--- src/rtl/nibble_pkg.sv ---
// Shared types and default sizing for the nibble assembler.
package nibble_pkg;

    localparam int unsigned DIG_W_DEF    = 4;
    localparam int unsigned N_DIGITS_DEF = 4;

    typedef enum logic {
        S_COLLECT = 1'b0,
        S_FULL    = 1'b1
    } asm_state_t;

endpackage

--- src/rtl/nibble_assembler_4to1_16.sv ---
// Assembles N_DIGITS digits (MS digit first) into one word, handed off over valid/ready.
// Optional feature: define DIGIT_BACKSPACE_EN to add the del (backspace) input.
module nibble_assembler_4to1_16
    import nibble_pkg::*;
#(
    parameter int unsigned N_DIGITS = N_DIGITS_DEF,
    parameter int unsigned DIG_W    = DIG_W_DEF,
    localparam int unsigned WORD_W  = N_DIGITS * DIG_W,
    localparam int unsigned CNT_W   = $clog2(N_DIGITS + 1)
) (
    input  logic              clk,
    input  logic              reset,
    input  logic              clear,
    input  logic [DIG_W-1:0]  nibble_in,
    input  logic              nibble_valid,
    output logic              nibble_ready,
    output logic [WORD_W-1:0] word_out,
    output logic              word_valid,
    input  logic              word_ready,
    output logic [WORD_W-1:0] partial_word,
`ifdef DIGIT_BACKSPACE_EN
    input  logic              del,
`endif
    output logic [CNT_W-1:0]  digit_count
);

    asm_state_t        state, state_nxt;
    logic [WORD_W-1:0] shift_reg, shift_nxt;
    logic [WORD_W-1:0] word_reg, word_nxt;
    logic [CNT_W-1:0]  cnt_reg, cnt_nxt;
    logic              valid_reg, valid_nxt;
    logic              take;

    // State and datapath registers
    always_ff @(posedge clk) begin
        if (reset) begin
            state     <= S_COLLECT;
            shift_reg <= '0;
            word_reg  <= '0;
            cnt_reg   <= '0;
            valid_reg <= 1'b0;
        end else begin
            state     <= state_nxt;
            shift_reg <= shift_nxt;
            word_reg  <= word_nxt;
            cnt_reg   <= cnt_nxt;
            valid_reg <= valid_nxt;
        end
    end

    // Next-state and datapath update; clear aborts the entry from any state
    always_comb begin
        state_nxt = state;
        shift_nxt = shift_reg;
        word_nxt  = word_reg;
        cnt_nxt   = cnt_reg;
        valid_nxt = valid_reg;
        take      = nibble_valid & nibble_ready;
        if (clear) begin
            state_nxt = S_COLLECT;
            shift_nxt = '0;
            cnt_nxt   = '0;
            valid_nxt = 1'b0;
        end else begin
            case (state)
                S_COLLECT: begin
`ifdef DIGIT_BACKSPACE_EN
                    if (del && cnt_reg != '0) begin
                        shift_nxt = shift_reg >> DIG_W;
                        cnt_nxt   = cnt_reg - CNT_W'(1);
                    end
`endif
                    // del blocks nibble_ready, so take and backspace never coincide
                    if (take) begin
                        shift_nxt = {shift_reg[WORD_W-DIG_W-1:0], nibble_in};
                        if (cnt_reg != CNT_W'(N_DIGITS))
                            cnt_nxt = cnt_reg + CNT_W'(1);
                        if (cnt_reg == CNT_W'(N_DIGITS - 1)) begin
                            word_nxt  = shift_nxt;
                            state_nxt = S_FULL;
                            valid_nxt = 1'b1;
                        end
                    end
                end
                S_FULL: begin
                    if (valid_reg && word_ready) begin
                        state_nxt = S_COLLECT;
                        shift_nxt = '0;
                        cnt_nxt   = '0;
                        valid_nxt = 1'b0;
                    end
                end
                default: state_nxt = S_COLLECT;
            endcase
        end
    end

    // Outputs
    always_comb begin
        nibble_ready = (state == S_COLLECT) & ~clear;
`ifdef DIGIT_BACKSPACE_EN
        nibble_ready = nibble_ready & ~del;
`endif
        word_out     = word_reg;
        word_valid   = valid_reg;
        partial_word = shift_reg;
        digit_count  = cnt_reg;
    end

endmodule

--- config.mk ---
export PLATFORM = asap7
export DESIGN_NAME = nibble_assembler_4to1_16
export DESIGN_NICKNAME = d
export VERILOG_FILES = /design/src/rtl/nibble_pkg.sv /design/src/rtl/nibble_assembler_4to1_16.sv
export SDC_FILE = /design/constraint.sdc
export NUM_CORES = 1
export LEC_CHECK = 0
export BUFFER_PORTS_ARGS = -buffer_cell BUFx3_ASAP7_75t_R
export CAP_MARGIN = 20
export CORE_MARGIN = 1
export CORE_UTILIZATION = 45
export CORNER = TC
export CTS_CLUSTER_DIAMETER = 10
export DETAILED_ROUTE_END_ITERATION = 7
export GPL_ROUTABILITY_DRIVEN = 1
export MAX_ROUTING_LAYER = M5
export PLACE_DENSITY = 0.7
export RECOVER_POWER = 100
export SLEW_MARGIN = 20
export SYNTH_ARGS = -nofsm -noshare
export SYNTH_HDL_FRONTEND = slang
export SYNTH_SLANG_ARGS = --single-unit
export TNS_END_PERCENT = 1
--- constraint.sdc ---
# times in ps, capacitances in fF
create_clock -name clk -period 310 [get_ports clk]
set_input_delay 46.5 -clock clk [delete_from_list [all_inputs] [get_ports clk]]
set_output_delay 46.5 -clock clk [all_outputs]
set_load 2 [all_outputs]
==> results of run 1 <==
-- placed cells by master (no fill, tap or decap), types with 4 or more instances in the layout --
master	netlist	final
INVx1	43	45
BUFx2	1	43
DFFHQNx1	37	37
OA211x2	18	18
NAND2x1	17	17
OAI22x1	16	16
BUFx3	2	10
OR3x1	6	6
AO21x1	4	4
-- cells by family (layout without fill, tap and decap cells) --
| logic type | count (synthesis) | in the layout | synth area share, % |
|---|---|---|---|
| buf+inv | 53 | 100 | 13.51 |
| compound gates | 43 | 43 | 24.20 |
| flops | 37 | 37 | 47.62 |
| simple gates | 34 | 34 | 14.67 |
-- power breakdown --
group	internal, uW	switching [uW]
sequential	141	1.06
combinational	4.85	8.40
clock	23.0	48.6
-- flip-flops by register name, summed over array words and instances (netlist names) --
name,flops
partial_word,16
word_out,16
digit_count,3
state,1
word_valid,1
-- how the worst max path moves through the flow --
stage          slack, ps                            end  depth (start not counted)                         from
6_report              46       word_out[9]$_SDFFE_PP0P_                          5             state$_SDFF_PP0_
5_1_grt               37       word_out[9]$_SDFFE_PP0P_                          5             state$_SDFF_PP0_
4_1_cts               64  partial_word[14]$_SDFFE_PP0P_                          3             state$_SDFF_PP0_
3_5_place_dp          70       word_out[9]$_SDFFE_PP0P_                          5  digit_count[0]$_SDFFE_PP0P_
3_3_place_gp          71       word_out[9]$_SDFFE_PP0P_                          5  digit_count[1]$_SDFFE_PP0P_
2_1_floorplan         82  partial_word[12]$_SDFFE_PP0P_                          5             state$_SDFF_PP0_
-- worst reg2reg max path, stage delays in order, from the launching register on --
cell      delay (ps)
DFFHQNx1          75
INVx1             35
OR5x1             45
BUFx2             46
NAND2x1           22
OA211x2           29
-- area by class of cell --
class | count | area (um2)
fillers | 285 | 20.35
inverters | 45 | 1.968
flip-flops and latches | 37 | 10.79
repair buffers | 47 | 3.572
well taps | 50 | 1.458
multi-input cells | 77 | 8.631
clock buffers | 6 | 0.4374
clock inverters | 2 | 0.1750
-- layer usage --
layer | part of all wire [%] | global-route usage, % | wire [um]
M7 | 0 | - | 0
M6 | 0 | - | 0
M5 | 5.4 | 2.814 | 23
M4 | 7.5 | 3.051 | 32
M3 | 46 | 12.34 | 193
M2 | 41 | 14.29 | 173
-- metrics by stage --
step	area, um2	util (%)	std cells	power (uW)
floorplan	22.66	-	167	157.4
global placement	27.16	57.32	256	162.1
detailed placement	27.16	57.32	256	162.3
CTS	27.77	58.62	264	229.0
global route	27.03	57.05	264	233.9
finish	27.03	57.05	264	227.0
==> impl_metrics.py, run 1 <==
metrics = {
    "power": {
        "p_per_area_nw_per_um2": 8399,
        "leakage_uw": 0.02510,
        "vdd_drop_max_mv": 2.049,
    },
    "cts": {
        "clkTransAtPathRegs_ps": 38,
        "cts_tree": "done",
        "clock-root-buffer": "BUFx2",
        "cts.sinks": 37,
        "postCtsHoldBufs": 0,
        "cts_resized": 0,
        "post-cts-setup-buffer-count": 0,
        "clockBufferDepth": 2,
        "cts_max_level": 2,
        "clk_latency_ps": 54,
        "cts_buffers": 5,
    },
    "detailed_routing": {
        "via_per_inst": 6.083,
        "ant_nets": 0,
        "wl_um": 424,
        "wl_per_cell_um": 1.606,
        "drc": 0,
        "drt_pass1_iterations": 3,
        "drt-initial-drc-count": 26,
        "vias": 1606,
    },
    "hold_path": {
        "hold_end": "partial_word[0]$_SDFFE_PP0P_",
        "hold_depth": 3,
        "holdCritStartpoint": "nibble_in[0]",
        "worst_hold_path_type": "in -> reg",
    },
    "die": {
        "chipHeight_um": 9.095,
        "initial_core_util_pct": 47.81,
        "die_area_um2": 82.72,
        "num_io_pins": 46,
        "rows": 25,
        "die_w_um": 9.095,
        "core_area_um2": 47.39,
    },
    "grt": {
        "first_global_vias": 1508,
        "grt-ovfl-total": 0,
        "grt_usage_pct": 8.617,
        "grt_pass1_wl_um": 676,
        "grt_max_degree": 19,
    },
    "synthesis": {
        "yosysTopAreaCellShare_pct": 47.62,
        "ys_types": 25,
        "synth_nets": 176,
        "synth.avg_cell_area_um2": 0.1357,
        "synthTopCellsByArea": "DFFHQNx1, OAI22x1, OA211x2, INVx1, NAND2x1",
        "ys.flop_type": "DFFHQNx1",
        "synthTopCellsByCount": "INVx1, DFFHQNx1, OA211x2",
        "ys_seq_area_share_pct": 47.62,
        "post-synth-top-count-cell": "INVx1",
        "ys_async_sr_fraction_pct": 0,
        "synthCells": 167,
        "syn_area_um2": 22.66,
        "ys_ff_latch": 37,
        "yosys_warnings": 1,
        "synth_top_area_cell": "DFFHQNx1",
    },
    "setup_path": {
        "worst_r2r_path_depth": 5,
        "endpoint_kind": "flop",
        "crit_slowest_cell": "DFFHQNx1",
        "r2r_slack_ps": 46,
        "crit_buf_inv": 2,
        "cp.arrival_ps": 304,
        "cp-start-kind": "flop",
        "worstSetupPathType": "reg -> reg",
        "rr_endpoint": "word_out[9]$_SDFFE_PP0P_",
        "cp_max_fo": 18,
        "critPathMaxStageDelay_ps": 75,
        "crit_path_cell_trace": "INVx1 > OR5x1 > BUFx2 > NAND2x1 > OA211x2",
        "r2r_start": "state$_SDFF_PP0_",
        "path_delay_family": "buffers and inverters",
        "crit_required_ps": 350,
    },
    "layout": {
        "fin_nets": 222,
        "n_antenna_cell": 0,
        "syn2layout_area_growth_pct": 19.31,
        "drive_gt1_share_pct": 36.45,
    },
    "timing": {
        "setup_ws_ps": 46.08,
        "tightest_slew_ps": 172.6,
        "skew_ps": 6.194,
        "finalHoldViolations": 0,
        "clock.fmax_mhz": 3789,
        "tns_ps": 0,
        "period_share_pct": 85.14,
        "drv_slew": 0,
        "rsz0062_at_grt": "no",
        "min_period_ps": 263.9,
        "maxSlewHeadroom_pct": 46.06,
        "setup_viol": 0,
        "hold_ws_ps": 10.35,
    },
    "run": {
        "maxCapViolCount": 0,
    },
    "placement": {
        "finalWeightedCongestion": 0.5724,
        "post-place-ws_ps": 70.00,
        "hpwl_um": 325,
        "portBuffers": 45,
    },
    "outcome": {
        "status": "finished, final reports clean",
    },
}
(Power assumes the default switching activity.)
==> inputs of run 2 (changes only) <==
Settings changed: ABC_AREA from default to 1, PLACE_DENSITY 0.7 to 0.69.
==> run 2 against run 1 <==
- combinational power increased by 30%
- clock skew fell by 1.8 ps
- die area increased by 11%
- critical path type is now reg -> out
==> impl_metrics.py, run 2 <==
metrics = {
    "grt": {
        "grt-ovfl-total": 0,
        "grt_pass1_wl_um": 706,
        "grt_usage_pct": 8.001,
        "first_global_vias": 1686,
        "grt_max_degree": 20,
    },
    "setup_path": {
        "endpoint_kind": "primary output",
        "cp-start-kind": "flop",
        "worstSetupPathType": "reg -> out",
        "path_delay_family": "flip-flops",
        "crit_required_ps": 264,
        "r2r_start": "digit_count[2]$_SDFFE_PP0P_",
        "r2r_slack_ps": 44,
        "crit_buf_inv": 2,
        "crit_slowest_cell": "DFFHQNx1",
        "cp.arrival_ps": 222,
        "worst_r2r_path_depth": 4,
        "crit_path_cell_trace": "INVx1 > NOR2x1 > BUFx2",
        "rr_endpoint": "word_valid$_SDFFE_PP0P_",
        "critPathMaxStageDelay_ps": 79,
        "cp_max_fo": 5,
    },
    "layout": {
        "n_antenna_cell": 0,
        "drive_gt1_share_pct": 30.74,
        "fin_area_um2": 30.62,
        "final_cell_mix": "BUFx2, INVx1, DFFHQNx1",
        "mostFrequentLayoutCell": "BUFx2",
        "fin_nets": 266,
        "syn2layout_area_growth_pct": 18.38,
    },
    "timing": {
        "period_share_pct": 86.71,
        "finalHoldViolations": 0,
        "tns_ps": 0,
        "drv_slew": 0,
        "setup_viol": 0,
        "rsz0062_at_grt": "no",
        "min_period_ps": 268.8,
        "maxSlewHeadroom_pct": 43.96,
        "skew_ps": 4.382,
        "clock.fmax_mhz": 3720,
        "setup_ws_ps": 41.20,
        "tightest_slew_ps": 179.3,
        "hold_ws_ps": 13.96,
    },
    "cts": {
        "clockBufferDepth": 2,
        "cts_tree": "done",
        "cts_resized": 0,
        "cts_buffers": 5,
        "clock-root-buffer": "BUFx2",
        "postCtsHoldBufs": 0,
        "clk_latency_ps": 51,
        "cts_max_level": 2,
        "clkTransAtPathRegs_ps": 33,
        "post-cts-setup-buffer-count": 0,
        "cts.sinks": 37,
    },
    "placement": {
        "finalWeightedCongestion": 0.5602,
        "placed_area_um2": 30.69,
        "portBuffers": 45,
        "hpwl_um": 319.5,
        "post-place-ws_ps": 63.01,
    },
    "detailed_routing": {
        "drc": 0,
        "ant_nets": 0,
        "drt-initial-drc-count": 14,
        "wl_um": 425,
        "drt_pass1_iterations": 4,
        "wl_per_cell_um": 1.367,
        "via_per_inst": 5.363,
        "vias": 1668,
    },
    "synthesis": {
        "ys_ff_latch": 37,
        "ys_seq_area_share_pct": 41.71,
        "synth_nets": 219,
        "synthTopCellsByArea": "DFFHQNx1, NAND2x1, NOR2x1, AOI21x1, OA21x2",
        "synth.avg_cell_area_um2": 0.1232,
        "synthTopCellsByCount": "DFFHQNx1, NAND2x1, NOR2x1",
        "synth_top_area_cell": "DFFHQNx1",
        "ys_types": 22,
        "synthCells": 210,
        "yosysTopAreaCellShare_pct": 41.71,
        "ys.flop_type": "DFFHQNx1",
        "syn_area_um2": 25.87,
        "ys_async_sr_fraction_pct": 0,
        "yosys_warnings": 1,
        "post-synth-top-count-cell": "DFFHQNx1",
    },
    "die": {
        "rows": 27,
        "die_w_um": 9.581,
        "core_area_um2": 54.72,
        "initial_core_util_pct": 47.27,
        "chipHeight_um": 9.581,
        "die_area_um2": 91.80,
        "num_io_pins": 46,
    },
    "run": {
        "maxCapViolCount": 0,
    },
    "power": {
        "vdd_drop_max_mv": 1.558,
        "p_per_area_nw_per_um2": 7457,
        "leakage_uw": 0.02862,
        "finalPower_uw": 228.3,
    },
    "hold_path": {
        "hold_end": "word_out[3]$_SDFFE_PP0P_",
        "holdCritStartpoint": "nibble_in[3]",
        "hold_depth": 3,
        "worst_hold_path_type": "in -> reg",
    },
    "outcome": {
        "status": "finished, final reports clean",
    },
}
==> run 2: cell types whose count changed in the layout (fill, tap and decap cells not counted), sizes merged, moves of 2 or more <==
| cell | before | now |
|---|---|---|
| NAND2 | 17 | 37 |
| OAI22 | 16 | 0 |
| OR5 | 2 | 0 |
| INV | 47 | 40 |
| OR3 | 6 | 1 |
| OA211 | 18 | 0 |
| OA21 | 0 | 18 |
| NOR2 | 1 | 36 |
| AOI21 | 2 | 20 |
| AND3 | 1 | 5 |
==> run 2: layout make-up <==
type	instances	area, um2
multi-input cells	126	12.29
flip-flops and latches	37	10.79
fillers	347	24.10
well taps	54	1.575
repair buffers	47	3.630
clock buffers	7	0.5540
inverters	40	1.779
==> run 2: metal layers <==
layer	track usage, %	wire length, um	up-vias
M1	-	-	725
M2	13.76	193	854
M3	11.48	186	69
M4	2.737	31	20
M5	2.096	14	0
M6	-	0	0
M7	-	0	-
==> run 2: power by group <==
group          leakage [uW]  switching [uW]  internal, uW
logic                0.0200            11.4          5.91
registers           0.00810           0.782           141
clock network      0.000546            43.7          25.5
total                0.0286            55.9           172
==> run 2: cells by family (layout without fill, tap and decap cells) <==
kind of cell / count (synthesis) / after routing / share of synthesized area, %
buffers and inverters: 47 / 94 / 10.54
DFF: 37 / 37 / 41.71
and+or+nand+nor: 83 / 83 / 29.82
AOI/OAI and AO/OA: 43 / 43 / 17.93
==> run 2: tightest hold or removal path: stages <==
cell and delay (ps):
BUFx3 15, NAND2x1 12, AOI21x1 9
==> run 2: per-stage QoR <==
step	utilization, %	instances
after floorplan	-	210
after global placement	56.09	304
after detailed placement	56.09	304
after CTS	57.10	311
after global routing	55.96	311
final	55.96	311
==> run 2: worst max-delay path by stage <==
stage / startpoint / end / slack, ps / depth (start not counted)
finish: state$_SDFF_PP0_ / nibble_ready / 41 / 3
global route: digit_count[2]$_SDFFE_PP0P_ / word_out[8]$_SDFFE_PP0P_ / 30 / 5
CTS: state$_SDFF_PP0_ / nibble_ready / 52 / 3
detailed placement: state$_SDFF_PP0_ / digit_count[1]$_SDFFE_PP0P_ / 63 / 5
global placement: state$_SDFF_PP0_ / digit_count[1]$_SDFFE_PP0P_ / 67 / 5
floorplan: state$_SDFF_PP0_ / partial_word[0]$_SDFFE_PP0P_ / 78 / 6
